`src/rtl/ctrl_unit_mdu.sv`:
```
// ID-stage control unit for the RV32 pipeline: RV32I/RV32M decode plus the
// sequencer that launches the iterative MDU, holds the front end and issues write-back.
module ctrl_unit_mdu #(
    parameter int MUL_LAT  = 4,
    parameter int DIV_LAT  = 33,
    parameter bit ENABLE_M = 1'b1
) (
    input  logic        clk,
    input  logic        rst,
    input  logic [31:0] inst,
    input  logic        inst_valid,
    input  logic        cmp_res,
    input  logic        flush,
    output logic        Branch,
    output logic        ALUSrc_A,
    output logic        ALUSrc_B,
    output logic        DatatoReg,
    output logic        RegWrite,
    output logic        mem_w,
    output logic        MIO,
    output logic        rs1use,
    output logic        rs2use,
    output logic        JALR,
    output logic [1:0]  hazard_optype,
    output logic [2:0]  ImmSel,
    output logic [2:0]  cmp_ctrl,
    output logic [3:0]  ALUControl,
    output logic        mdu_start,
    output logic [2:0]  mdu_op,
    output logic        mdu_wb,
    output logic        stall,
    output logic        illegal
);

    localparam int MAX_LAT = (MUL_LAT > DIV_LAT) ? MUL_LAT : DIV_LAT;
    localparam int CNT_W   = $clog2(MAX_LAT + 1);

    localparam logic [CNT_W-1:0] MUL_LOAD = CNT_W'(MUL_LAT - 1);
    localparam logic [CNT_W-1:0] DIV_LOAD = CNT_W'(DIV_LAT - 1);

    localparam logic [1:0] ST_IDLE = 2'd0;
    localparam logic [1:0] ST_BUSY = 2'd1;
    localparam logic [1:0] ST_DONE = 2'd2;

    localparam logic [6:0] OP_R     = 7'b0110011;
    localparam logic [6:0] OP_I     = 7'b0010011;
    localparam logic [6:0] OP_L     = 7'b0000011;
    localparam logic [6:0] OP_S     = 7'b0100011;
    localparam logic [6:0] OP_B     = 7'b1100011;
    localparam logic [6:0] OP_LUI   = 7'b0110111;
    localparam logic [6:0] OP_AUIPC = 7'b0010111;
    localparam logic [6:0] OP_JAL   = 7'b1101111;
    localparam logic [6:0] OP_JALR  = 7'b1100111;

    localparam logic [3:0] ALU_ADD  = 4'd1;
    localparam logic [3:0] ALU_SUB  = 4'd2;
    localparam logic [3:0] ALU_AND  = 4'd3;
    localparam logic [3:0] ALU_OR   = 4'd4;
    localparam logic [3:0] ALU_XOR  = 4'd5;
    localparam logic [3:0] ALU_SLL  = 4'd6;
    localparam logic [3:0] ALU_SRL  = 4'd7;
    localparam logic [3:0] ALU_SLT  = 4'd8;
    localparam logic [3:0] ALU_SLTU = 4'd9;
    localparam logic [3:0] ALU_SRA  = 4'd10;
    localparam logic [3:0] ALU_PC4  = 4'd11;
    localparam logic [3:0] ALU_BOUT = 4'd12;

    logic [6:0] opcode;
    logic [2:0] funct3;
    logic [6:0] funct7;
    logic       unused_inst_bits;

    assign opcode           = inst[6:0];
    assign funct3           = inst[14:12];
    assign funct7           = inst[31:25];
    assign unused_inst_bits = ^{inst[24:15], inst[11:7]};

    function automatic logic [3:0] alu_op(input logic [2:0] f3, input logic alt);
        case (f3)
            3'd0:    alu_op = alt ? ALU_SUB : ALU_ADD;
            3'd1:    alu_op = ALU_SLL;
            3'd2:    alu_op = ALU_SLT;
            3'd3:    alu_op = ALU_SLTU;
            3'd4:    alu_op = ALU_XOR;
            3'd5:    alu_op = alt ? ALU_SRA : ALU_SRL;
            3'd6:    alu_op = ALU_OR;
            default: alu_op = ALU_AND;
        endcase
    endfunction

    logic       dec_legal, dec_mop, dec_branch, dec_alusrc_a, dec_alusrc_b;
    logic       dec_datatoreg, dec_regwrite, dec_mem_w, dec_mio;
    logic       dec_rs1use, dec_rs2use, dec_jalr;
    logic [1:0] dec_hz;
    logic [2:0] dec_immsel, dec_cmp;
    logic [3:0] dec_alu;

    // NOTE: every always_comb output gets a default first so no path leaves it unassigned (no latch).
    always_comb begin
        dec_legal     = 1'b0;
        dec_mop       = 1'b0;
        dec_branch    = 1'b0;
        dec_alusrc_a  = 1'b0;
        dec_alusrc_b  = 1'b0;
        dec_datatoreg = 1'b0;
        dec_regwrite  = 1'b0;
        dec_mem_w     = 1'b0;
        dec_mio       = 1'b0;
        dec_rs1use    = 1'b0;
        dec_rs2use    = 1'b0;
        dec_jalr      = 1'b0;
        dec_hz        = 2'd0;
        dec_immsel    = 3'd0;
        dec_cmp       = 3'd0;
        dec_alu       = 4'd0;
        case (opcode)
            OP_R: begin
                if (funct7 == 7'h01) begin
                    if (ENABLE_M) begin
                        dec_legal = 1'b1;
                        dec_mop   = 1'b1;
                        dec_hz    = 2'd1;
                    end
                end else if (funct7 == 7'h00 ||
                             (funct7 == 7'h20 && (funct3 == 3'd0 || funct3 == 3'd5))) begin
                    dec_legal    = 1'b1;
                    dec_regwrite = 1'b1;
                    dec_rs1use   = 1'b1;
                    dec_rs2use   = 1'b1;
                    dec_hz       = 2'd1;
                    dec_alu      = alu_op(funct3, funct7[5]);
                end
            end
            OP_I: begin
                // Only shift immediates constrain funct7; for the rest those bits are immediate.
                if ((funct3 != 3'd1 && funct3 != 3'd5) || funct7 == 7'h00 ||
                    (funct3 == 3'd5 && funct7 == 7'h20)) begin
                    dec_legal    = 1'b1;
                    dec_regwrite = 1'b1;
                    dec_rs1use   = 1'b1;
                    dec_alusrc_b = 1'b1;
                    dec_immsel   = 3'd1;
                    dec_hz       = 2'd1;
                    dec_alu      = alu_op(funct3, funct3 == 3'd5 && funct7[5]);
                end
            end
            OP_L: begin
                if (funct3 != 3'd3 && funct3 != 3'd6 && funct3 != 3'd7) begin
                    dec_legal     = 1'b1;
                    dec_regwrite  = 1'b1;
                    dec_datatoreg = 1'b1;
                    dec_mio       = 1'b1;
                    dec_rs1use    = 1'b1;
                    dec_alusrc_b  = 1'b1;
                    dec_immsel    = 3'd1;
                    dec_hz        = 2'd2;
                    dec_alu       = ALU_ADD;
                end
            end
            OP_S: begin
                if (funct3 <= 3'd2) begin
                    dec_legal    = 1'b1;
                    dec_mem_w    = 1'b1;
                    dec_mio      = 1'b1;
                    dec_rs1use   = 1'b1;
                    dec_rs2use   = 1'b1;
                    dec_alusrc_b = 1'b1;
                    dec_immsel   = 3'd4;
                    dec_hz       = 2'd3;
                    dec_alu      = ALU_ADD;
                end
            end
            OP_B: begin
                if (funct3 != 3'd2 && funct3 != 3'd3) begin
                    dec_legal  = 1'b1;
                    dec_branch = 1'b1;
                    dec_rs1use = 1'b1;
                    dec_rs2use = 1'b1;
                    dec_immsel = 3'd2;
                    dec_cmp    = funct3;
                end
            end
            OP_LUI: begin
                dec_legal    = 1'b1;
                dec_regwrite = 1'b1;
                dec_alusrc_b = 1'b1;
                dec_immsel   = 3'd5;
                dec_hz       = 2'd1;
                dec_alu      = ALU_BOUT;
            end
            OP_AUIPC: begin
                dec_legal    = 1'b1;
                dec_regwrite = 1'b1;
                dec_alusrc_a = 1'b1;
                dec_alusrc_b = 1'b1;
                dec_immsel   = 3'd5;
                dec_hz       = 2'd1;
                dec_alu      = ALU_ADD;
            end
            OP_JAL: begin
                dec_legal    = 1'b1;
                dec_branch   = 1'b1;
                dec_regwrite = 1'b1;
                dec_alusrc_a = 1'b1;
                dec_immsel   = 3'd3;
                dec_hz       = 2'd1;
                dec_alu      = ALU_PC4;
            end
            OP_JALR: begin
                if (funct3 == 3'd0) begin
                    dec_legal    = 1'b1;
                    dec_branch   = 1'b1;
                    dec_jalr     = 1'b1;
                    dec_regwrite = 1'b1;
                    dec_rs1use   = 1'b1;
                    dec_alusrc_a = 1'b1;
                    dec_immsel   = 3'd1;
                    dec_hz       = 2'd1;
                    dec_alu      = ALU_PC4;
                end
            end
            default: ;
        endcase
    end

    logic [1:0]       state_q, state_d;
    logic [CNT_W-1:0] cnt_q, cnt_d;
    logic             is_idle, launch_raw, busy_hold, in_done;

    assign is_idle    = (state_q == ST_IDLE);
    assign launch_raw = is_idle & inst_valid & dec_mop & ~flush;
    assign busy_hold  = (state_q == ST_BUSY) & ~flush;
    assign in_done    = (state_q == ST_DONE) & ~flush;

    // rst gates only the combinational launch path; the registers already clear asynchronously.
    assign mdu_start = launch_raw & ~rst;
    assign mdu_op    = mdu_start ? funct3 : 3'd0;
    assign stall     = mdu_start | busy_hold;
    assign mdu_wb    = in_done;

    always_comb begin
        state_d = state_q;
        cnt_d   = cnt_q;
        case (state_q)
            ST_IDLE: begin
                if (launch_raw) begin
                    state_d = ST_BUSY;
                    cnt_d   = funct3[2] ? DIV_LOAD : MUL_LOAD;
                end
            end
            ST_BUSY: begin
                if (flush)               state_d = ST_IDLE;
                else if (cnt_q == '0)    state_d = ST_DONE;
                else                     cnt_d   = cnt_q - CNT_W'(1);
            end
            default: state_d = ST_IDLE;
        endcase
    end

    // NOTE: sequential state uses non-blocking assignments so all flops update together at the edge.
    always_ff @(posedge clk or posedge rst) begin
        if (rst) begin
            state_q <= ST_IDLE;
            cnt_q   <= '0;
        end else begin
            state_q <= state_d;
            cnt_q   <= cnt_d;
        end
    end

    // BUSY/DONE outputs come from the sequencer alone, independent of inst_valid.
    always_comb begin
        Branch        = 1'b0;
        ALUSrc_A      = 1'b0;
        ALUSrc_B      = 1'b0;
        DatatoReg     = 1'b0;
        RegWrite      = 1'b0;
        mem_w         = 1'b0;
        MIO           = 1'b0;
        rs1use        = 1'b0;
        rs2use        = 1'b0;
        JALR          = 1'b0;
        hazard_optype = 2'd0;
        ImmSel        = 3'd0;
        cmp_ctrl      = 3'd0;
        ALUControl    = 4'd0;
        illegal       = 1'b0;
        if (inst_valid) begin
            Branch        = dec_branch & cmp_res;
            ALUSrc_A      = dec_alusrc_a;
            ALUSrc_B      = dec_alusrc_b;
            DatatoReg     = dec_datatoreg;
            RegWrite      = dec_regwrite;
            mem_w         = dec_mem_w;
            MIO           = dec_mio;
            rs1use        = dec_mop ? is_idle : dec_rs1use;
            rs2use        = dec_mop ? is_idle : dec_rs2use;
            JALR          = dec_jalr;
            hazard_optype = dec_hz;
            ImmSel        = dec_immsel;
            cmp_ctrl      = dec_cmp;
            ALUControl    = dec_alu;
            illegal       = ~dec_legal;
        end
        if (in_done) RegWrite = 1'b1;
    end

endmodule
```
`config.mk`:
```
export PLATFORM = asap7
export DESIGN_NAME = ctrl_unit_mdu
export DESIGN_NICKNAME = d
export VERILOG_FILES = /design/src/rtl/ctrl_unit_mdu.sv
export SDC_FILE = /design/constraint.sdc
export NUM_CORES = 1
export LEC_CHECK = 0
export ABC_AREA = 0
export ABC_CLOCK_PERIOD_IN_PS = 990
export BUFFER_PORTS_ARGS = -buffer_cell BUFx4_ASAP7_75t_R
export CORE_MARGIN = 0.5
export CORE_UTILIZATION = 45
export CORNER = WC
export DETAILED_ROUTE_END_ITERATION = 8
export PLACE_DENSITY_LB_ADDON = 0.08
export SETUP_SLACK_MARGIN = 15.0
export SYNTH_ARGS = -nofsm -noshare
export SYNTH_HDL_FRONTEND = slang
export SYNTH_SLANG_ARGS = --single-unit
```
`constraint.sdc`:
```
# times in ps, capacitances in fF
create_clock -name clk -period 990 [get_ports clk]
set_clock_uncertainty 10 [all_clocks]
set_input_delay 49.5 -clock clk [delete_from_list [all_inputs] [get_ports clk]]
set_output_delay 49.5 -clock clk [all_outputs]
set_load 5 [all_outputs]
```
`asap7_excerpts/config.mk`:
```
# From asap7/config.mk (excerpt)
# The design's config.mk overrides what is set with ?=.
export DONT_USE_CELLS          = *x1p*_ASAP7* *xp*_ASAP7*
export DONT_USE_CELLS          += SDF* ICG*
export IO_PLACER_H             ?= M4
export IO_PLACER_V             ?= M5
export PLACE_DENSITY ?= 0.60
export MIN_ROUTING_LAYER       ?= M2
export MIN_CLK_ROUTING_LAYER   ?= M4
export MAX_ROUTING_LAYER       ?= M7
```
`asap7_excerpts/tech.lef`:
```
# From asap7/lef/asap7_tech_1x_201209.lef (excerpt)
LAYER M1
  TYPE ROUTING ;
  DIRECTION VERTICAL ;
  PITCH 0.036 ;
  WIDTH 0.018 ;
END M1
LAYER M2
  TYPE ROUTING ;
  DIRECTION HORIZONTAL ;
  WIDTH 0.018 ;
  PITCH 0.045 0.036 ;
END M2
LAYER M3
  TYPE ROUTING ;
  DIRECTION VERTICAL ;
  PITCH 0.036 ;
  WIDTH 0.018 ;
END M3
LAYER M4
  TYPE ROUTING ;
  DIRECTION HORIZONTAL ;
  PITCH 0.048 ;
  WIDTH 0.024 ;
END M4
LAYER M5
  TYPE ROUTING ;
  DIRECTION VERTICAL ;
  PITCH 0.048 ;
  WIDTH 0.024 ;
END M5
LAYER M6
  TYPE ROUTING ;
  DIRECTION HORIZONTAL ;
  PITCH 0.064 ;
  WIDTH 0.032 ;
END M6
LAYER M7
  TYPE ROUTING ;
  DIRECTION VERTICAL ;
  PITCH 0.064 ;
  WIDTH 0.032 ;
  TYPE ROUTING ;
  DIRECTION VERTICAL ;
END M7
# From asap7/lef/asap7sc7p5t_28_R_1x_220121a.lef (excerpt)
SITE asap7sc7p5t
  CLASS CORE ;
  SIZE 0.054 BY 0.270 ;
END asap7sc7p5t
```
`asap7_excerpts/setRC.tcl`:
```
# From asap7/setRC.tcl (excerpt)
# Resistance in kohm and capacitance in fF, per um of wire. Final timing uses extracted values instead.
set_layer_rc -layer M2 -resistance 4.62311E-02 -capacitance 1.84542E-01
set_layer_rc -layer M3 -resistance 3.63251E-02 -capacitance 1.53955E-01
set_layer_rc -layer M4 -resistance 2.03083E-02 -capacitance 1.89434E-01
set_layer_rc -layer M5 -resistance 1.93005E-02 -capacitance 1.71593E-01
set_layer_rc -layer M6 -resistance 1.18619E-02 -capacitance 1.76146E-01
set_layer_rc -layer M7 -resistance 1.25311E-02 -capacitance 1.47030E-01
set_wire_rc -signal -resistance 3.23151E-02 -capacitance 1.73323E-01
set_wire_rc -clock -resistance 5.13971E-02 -capacitance 1.44549E-01
```
`asap7_excerpts/cells.lib`:
```
/* Excerpt of the cell library that the flow read, with its values unchanged. Cells: for some kinds
   of gate, the type with the most total area after synthesis. Some cells of the worst setup path
   after layout are included. Delay tables are given for some arcs of that path. All files have the
   units and conditions of the first. Everything else is left out. */
/* asap7/lib/NLDM/asap7sc7p5t_AO_RVT_SS_nldm_211120.lib.gz */
library (asap7sc7p5t_AO_RVT_SS_nldm_211120) {
  delay_model : table_lookup;
  capacitive_load_unit (1,ff);
  leakage_power_unit : "1pW";
  time_unit : "1ps";
  voltage_unit : "1V";
  input_threshold_pct_fall : 50;
  input_threshold_pct_rise : 50;
  nom_temperature : 100;
  nom_voltage : 0.63;
  output_threshold_pct_fall : 50;
  output_threshold_pct_rise : 50;
  slew_lower_threshold_pct_fall : 10;
  slew_lower_threshold_pct_rise : 10;
  slew_upper_threshold_pct_fall : 90;
  slew_upper_threshold_pct_rise : 90;
  operating_conditions (PVT_0P63V_100C) {
    process : 1;
    temperature : 100;
    voltage : 0.63;
  }
  lu_table_template (delay_template_7x7_x1) {
    variable_1 : input_net_transition;
    variable_2 : total_output_net_capacitance;
  }
  cell (AO21x1_ASAP7_75t_R) {
    area : 0.08748;
    leakage_power () {
      value : 1595.57;
    }
    pin (Y) {
      direction : output;
      function : "(A1 * A2) + (B)";
    }
    pin (A1) {
      direction : input;
      capacitance : 0.514506;
    }
    pin (A2) {
      direction : input;
      capacitance : 0.528252;
    }
    pin (B) {
      direction : input;
      capacitance : 0.529141;
    }
  }
  cell (AOI211x1_ASAP7_75t_R) {
    area : 0.17496;
    pin (Y) {
      direction : output;
      function : "(!A1 * !B * !C) + (!A2 * !B * !C)";
      timing () {
        related_pin : "A1";
        timing_sense : negative_unate;
        timing_type : combinational;
        cell_fall (delay_template_7x7_x1) {
          index_1 ("5, 10, 20, 40, 80, 160, 320");
          index_2 ("0.72, 1.44, 2.88, 5.76, 11.52, 23.04, 46.08");
          values ( \
            "20.0513, 26.5574, 39.3352, 64.6079, 114.926, 215.311, 415.942", \
            "21.3369, 27.8431, 40.6464, 65.9334, 116.217, 216.664, 417.283", \
            "23.917, 30.4087, 43.3054, 68.5675, 118.867, 219.301, 419.899", \
            "29.0513, 35.7462, 48.6161, 73.9277, 124.267, 224.725, 425.278", \
            "37.3267, 45.2822, 59.1194, 84.3061, 134.562, 235.325, 435.829", \
            "50.3652, 59.7646, 76.7004, 105.448, 156.728, 257.14, 457.487", \
            "69.8661, 82.2833, 103.992, 139.109, 197.706, 300.8, 500.796" \
          );
        }
      }
    }
    pin (A1) {
      direction : input;
      capacitance : 0.760731;
    }
    pin (A2) {
      direction : input;
      capacitance : 0.842862;
    }
    pin (B) {
      direction : input;
      capacitance : 0.820116;
    }
    pin (C) {
      direction : input;
      capacitance : 0.904409;
    }
  }
}
/* asap7/lib/NLDM/asap7sc7p5t_INVBUF_RVT_SS_nldm_220122.lib.gz */
library (asap7sc7p5t_INVBUF_RVT_SS_nldm_211120) {
  lu_table_template (delay_template_7x7_x1) {
    variable_1 : input_net_transition;
    variable_2 : total_output_net_capacitance;
  }
  cell (INVx1_ASAP7_75t_R) {
    area : 0.04374;
    leakage_power () {
      value : 707.158;
    }
    pin (Y) {
      direction : output;
      function : "!A";
      timing () {
        related_pin : "A";
        timing_sense : negative_unate;
        timing_type : combinational;
        cell_rise (delay_template_7x7_x1) {
          index_1 ("5, 10, 20, 40, 80, 160, 320");
          index_2 ("0.72, 1.44, 2.88, 5.76, 11.52, 23.04, 46.08");
          values ( \
            "9.93603, 14.6233, 23.8787, 42.3144, 79.1168, 152.711, 299.817", \
            "11.7055, 16.4251, 25.6911, 44.1006, 80.8881, 154.471, 301.598", \
            "15.21, 20.0288, 29.3156, 47.7034, 84.4857, 158.116, 305.027", \
            "20.1677, 26.8262, 36.9058, 55.3468, 92.0173, 165.379, 312.396", \
            "26.7299, 36.0015, 49.924, 70.5385, 107.323, 180.453, 327.172", \
            "35.0102, 47.861, 67.3146, 96.2208, 137.845, 211.234, 357.597", \
            "45.5214, 63.2034, 89.6068, 130.32, 188.379, 272.288, 419.513" \
          );
        }
      }
    }
    pin (A) {
      direction : input;
      capacitance : 0.578766;
    }
  }
}
/* asap7/lib/NLDM/asap7sc7p5t_OA_RVT_SS_nldm_211120.lib.gz */
library (asap7sc7p5t_OA_RVT_SS_nldm_211120) {
  lu_table_template (delay_template_7x7_x1) {
    variable_1 : input_net_transition;
    variable_2 : total_output_net_capacitance;
  }
  cell (OA21x2_ASAP7_75t_R) {
    area : 0.10206;
    leakage_power () {
      value : 2495.68;
    }
    pin (Y) {
      direction : output;
      function : "(A1 * B) + (A2 * B)";
      timing () {
        related_pin : "A2";
        timing_sense : positive_unate;
        timing_type : combinational;
        cell_fall (delay_template_7x7_x1) {
          index_1 ("5, 10, 20, 40, 80, 160, 320");
          index_2 ("1.44, 2.88, 5.76, 11.52, 23.04, 46.08, 92.16");
          values ( \
            "36.3542, 41.6425, 50.3107, 65.4492, 93.8916, 149.887, 261.491", \
            "37.5115, 42.8057, 51.4947, 66.6282, 95.089, 151.069, 262.691", \
            "40.2472, 45.5464, 54.2292, 69.3836, 97.8438, 153.856, 265.462", \
            "46.4492, 51.7218, 60.1648, 75.3019, 103.77, 159.76, 271.35", \
            "56.8295, 62.3002, 71.2346, 86.4536, 114.849, 170.728, 282.341", \
            "70.5312, 76.339, 85.5369, 101.148, 129.934, 185.633, 297.183", \
            "88.6394, 95.0506, 104.884, 120.912, 149.792, 206.081, 318.103" \
          );
        }
      }
    }
    pin (A1) {
      direction : input;
      capacitance : 0.513005;
    }
    pin (A2) {
      direction : input;
      capacitance : 0.542924;
    }
    pin (B) {
      direction : input;
      capacitance : 0.531608;
    }
  }
}
/* asap7/lib/NLDM/asap7sc7p5t_SEQ_RVT_SS_nldm_220123.lib */
library (asap7sc7p5t_SEQ_RVT_SS_nldm_220123) {
  cell (DFFASRHQNx1_ASAP7_75t_R) {
    area : 0.37908;
    leakage_power () {
      value : 4004.39;
    }
    pin (QN) {
      direction : output;
      function : "IQN";
    }
    pin (CLK) {
      direction : input;
      capacitance : 0.433982;
    }
    pin (D) {
      direction : input;
      capacitance : 0.527811;
    }
    pin (RESETN) {
      direction : input;
      capacitance : 0.704025;
    }
    pin (SETN) {
      direction : input;
      capacitance : 1.02641;
    }
    ff (IQN,IQNN) {
      clear : "!SETN";
      clocked_on : "CLK";
      next_state : "!D";
      preset : "!RESETN";
    }
  }
}
/* asap7/lib/NLDM/asap7sc7p5t_SIMPLE_RVT_SS_nldm_211120.lib.gz */
library (asap7sc7p5t_SIMPLE_RVT_SS_nldm_211120) {
  cell (AND2x2_ASAP7_75t_R) {
    area : 0.08748;
    leakage_power () {
      value : 2258.46;
    }
    pin (Y) {
      direction : output;
      function : "(A * B)";
    }
    pin (A) {
      direction : input;
      capacitance : 0.447496;
    }
    pin (B) {
      direction : input;
      capacitance : 0.490388;
    }
  }
}
```
* The excerpt's cells in the synthesized netlist *
instances and area
  cell              number  total area (µm²)
  DFFASRHQNx1       8       3.033
  AND2x2            24      2.100
  OA21x2            15      1.531
  AO21x1            16      1.400
  INVx1             21      0.919
  AOI211x1          1       0.175
  other types (25)  88      9.287
  total             173     18.444

* Worst setup path after layout, arc by arc *
With extracted wires. A load is pins plus wire; the timer also models wire resistance, so a delay can differ from the table's value at that load.

launch
  path type = input-to-output
  input arrival = 49.5 ps

arc by arc
  cell      timing arc  transitions   input wire delay (ps)  input slew (ps)  output load (fF)  cell delay (ps)
  BUFx4     A to Y      fall to fall  0.0                    0.1              8.37              47.5
  INVx1     A to Y      fall to rise  0.5                    35.1             6.24              56.1
  AOI211x1  A1 to Y     rise to fall  0.3                    97.6             0.77              40.8
  OA211x2   A1 to Y     fall to fall  0.1                    43.8             5.27              71.7
  OR4x1     C to Y      fall to fall  0.6                    44.8             1.94              72.6
  OA21x2    A2 to Y     fall to fall  0.2                    36.1             0.59              42.1
  BUFx4     A to Y      fall to fall  0.0                    13.6             5.20              46.8

at the end point
  arrival time = 429.4 ps
  data required time = 930.5 ps
  slack = 501.1 ps

==> impl_metrics.csv <==
group,metric,value,unit
synth,synthFlopType,"DFFASRHQNx1",
power_and_ir_drop,combPwrFrac,0.433,
die,die_area,54.8,µm²
final_layout,fin_nets,265,
final_layout,fin_cells,272,
global_routing,grt_first_pass_wirelength,650,µm
power_and_ir_drop,p_int,13.3,µW
global_routing,overflow,0,
sta,rsz0062_at_grt,"no",
worst_setup_path,cp_max_fo,12,
final_layout,antenna_cells,0,
synth,ys_seq_area_frac,0.164,
sta,min_period,489,ps
placement,dp.final_hpwl,349,µm
synth,yosysMostFrequentCell,"AND2x2",
final_layout,synthToLayoutAreaGrowth,35.0,%
sta,fmax,2.05,GHz
worst_setup_path,path_cells,"BUFx4, INVx1, AOI211x1, OA211x2, OR4x1, OA21x2, BUFx4",
run_status,outcome,"completed",
sta,worst_slew_pin_slew,118,ps
clock_network,root_buffer,"BUFx2",
power_and_ir_drop,power_density,869,nW/µm²
drt,wl,414,µm
sta,setup_violations,0,
die,io_pins,66,
drt,routedWlPerCell,1.52,µm
power_and_ir_drop,peakVddDrop,584,µV
drt,wl_m3,193,µm
clock_network,cts-resized-gates,0,
die,start_util,0.470,
drt,drt_iter0_markers,10,
placement,io_buffers,50,
clock_network,hold_buffers,0,
synth,synth_largest_area_cell,"DFFASRHQNx1",
power_and_ir_drop,power_leakage,398,nW
synth,avgSynthCellArea,0.107,µm²
clock_network,cts_max_level,1,
clock_network,cts_buffer_depth,2,
worst_setup_path,rr_worst_depth,5,
die,fp-row-count,23,
worst_setup_path,cpMostUsedCell,"BUFx4",
sta,period_share,0.494,
power_and_ir_drop,switchingPower,7.96,µW
min_path,worstHoldPathType,"in -> async",
global_routing,grt_pass1_vias,1573,
power_and_ir_drop,swShare,0.368,
drt,num_vias,1757,
sta,hold_ws,21.4,ps
final_layout,final_core_util,0.635,
global_routing,grt_max_degree,22,
sta,hold_viol,0,
worst_setup_path,crit_type,"in -> out",
global_routing,grt.total_usage,0.0959,
worst_setup_path,start_kind,"input pin",
worst_setup_path,r2r_setup_slack,547,ps
final_layout,drive_gt1_frac,0.496,
drt,highest_layer,"M5",
drt,via_per_inst,6.46,
clock_network,numCtsBuffers,3,
placement,pre_cts_ws,501,ps
placement,placed_cell_area,24.7,µm²
worst_setup_path,slowest_delay,73,ps
worst_setup_path,endpoint_kind,"primary output",
placement,globalplace.congestion,0.510,
die,fp.dieW,7.40,µm
drt,drt_pass1_iterations,3,
synth,ys_warn_count,1,
synth,synth_cell_type_count,31,
run,cap_violations,0,
worst_setup_path,arrival,429,ps
die,die_y,7.40,µm
sta,max_slew_margin,0.632,
sta,slew_violations,0,
synth,netlist_instances,173,
sta,setup_ws,501,ps
clock_network,cts_sinks,8,
drt,wl_m4,41,µm
power_and_ir_drop,clock_power_share,0.223,
final_layout,fin_area,24.9,µm²
die,core,39.2,µm²
worst_setup_path,worstPathRequired,931,ps
synth,syn_area,18.4,µm²
power_and_ir_drop,power.total,21.6,µW
synth,synth_seq_cells,8,
synth,async_reset_ff_frac,1.00,
clock_network,cts_setup_buffers,0,
clock_network,clk_pin_slew_worst_paths,23,ps
drt,wl_m2,168,µm
synth,synth.top_cell.area_share,0.164,
drt,antenna_left,0,
clock_network,cts_tree,"built",
power_and_ir_drop,seqPwrFrac,0.344,
synth,synthTopCellsByCount,"AND2x2, INVx1, AO21x1",
drt,remaining_drc_errors,0,
clock_network,clk_latency,55,ps
placement,place_inst,269,
sta,fin_setup_tns,0,ps
worst_setup_path,slowest_stage,"OR4x1",
synth,synth.area.top_cells,"DFFASRHQNx1, AND2x2, OA21x2",
[cells by family (layout without fill, tap and decap cells)]
logic type,count (synthesis),in the layout,share of synthesized area
buffers and inverters,28,74,0.0775
DFF,8,8,0.164
and+or+nand+nor,88,88,0.458
xor gates and xnor gates,1,1,0.00870
AOI/OAI and AO/OA,47,47,0.289
other,1,8,0.00237
[path summary, 6_finish.rpt]
check | end | from
max | hazard_optype[0] | inst[14]
min | state_q[1] | rst
max reg2reg | cnt_q[2] | state_q[1]
min reg2reg | cnt_q[4] | cnt_q[4]
max in group asynchronous | cnt_q[0] | rst
min in group clk | cnt_q[0] | inst[14]
[per-layer routing]
layer,global-route usage,up-vias
M3,0.193,115
M4,0.0266,18
M2,0.229,909
M1,-,715
M7,0,-
M6,0,0
M5,0.0154,0
[layout by cell type (no fill, tap or decap), drive strengths merged]
cell,count
AND4,10
OR4,5
NOR3,2
OA211,3
NAND2,10
AND5,2
AO31,1
NAND3,2
OA31,2
AND2,24
AOI22,3
OR3,5
OR2,8
NOR2,6
DFFASRHQN,8
AOI211,1
XNOR2,1
OA21,15
AND3,11
AO32,1
TIEHI,8
BUF,53
OA22,1
AO21,16
INV,21
AO22,2
OAI21,2
OR5,3
[sequential cells by signal, summed over array words and instances, names as in the netlist]
signal,cells
cnt_q,6
state_q,2
[power groups by stage]
stage          logic, mW  clock network, mW  registers (mW)
6_report         0.00938            0.00482         0.00744
3_5_place_dp     0.00935                  0         0.00758
3_3_place_gp     0.00921                  0         0.00752
4_1_cts          0.00937            0.00487         0.00745
2_1_floorplan    0.00612                  0         0.00746
5_1_grt          0.00976            0.00525         0.00749
[critical path: cells and delay by family]
kind | cells | cell delay [ps]
simple gates | 1 | 73
compound gates | 3 | 155
buf+inv | 3 | 150
[area by class of cell]
class / count / area (µm²)
clock buffers: 3 / 0.219
fillers: 261 / 14.3
inverters: 21 / 0.919
multi-input cells: 136 / 13.9
flip-flops and latches: 8 / 3.03
well taps: 46 / 1.34
tie cells: 8 / 0.350
repair buffers: 50 / 5.10
Power figures use the tool's default switching activity.
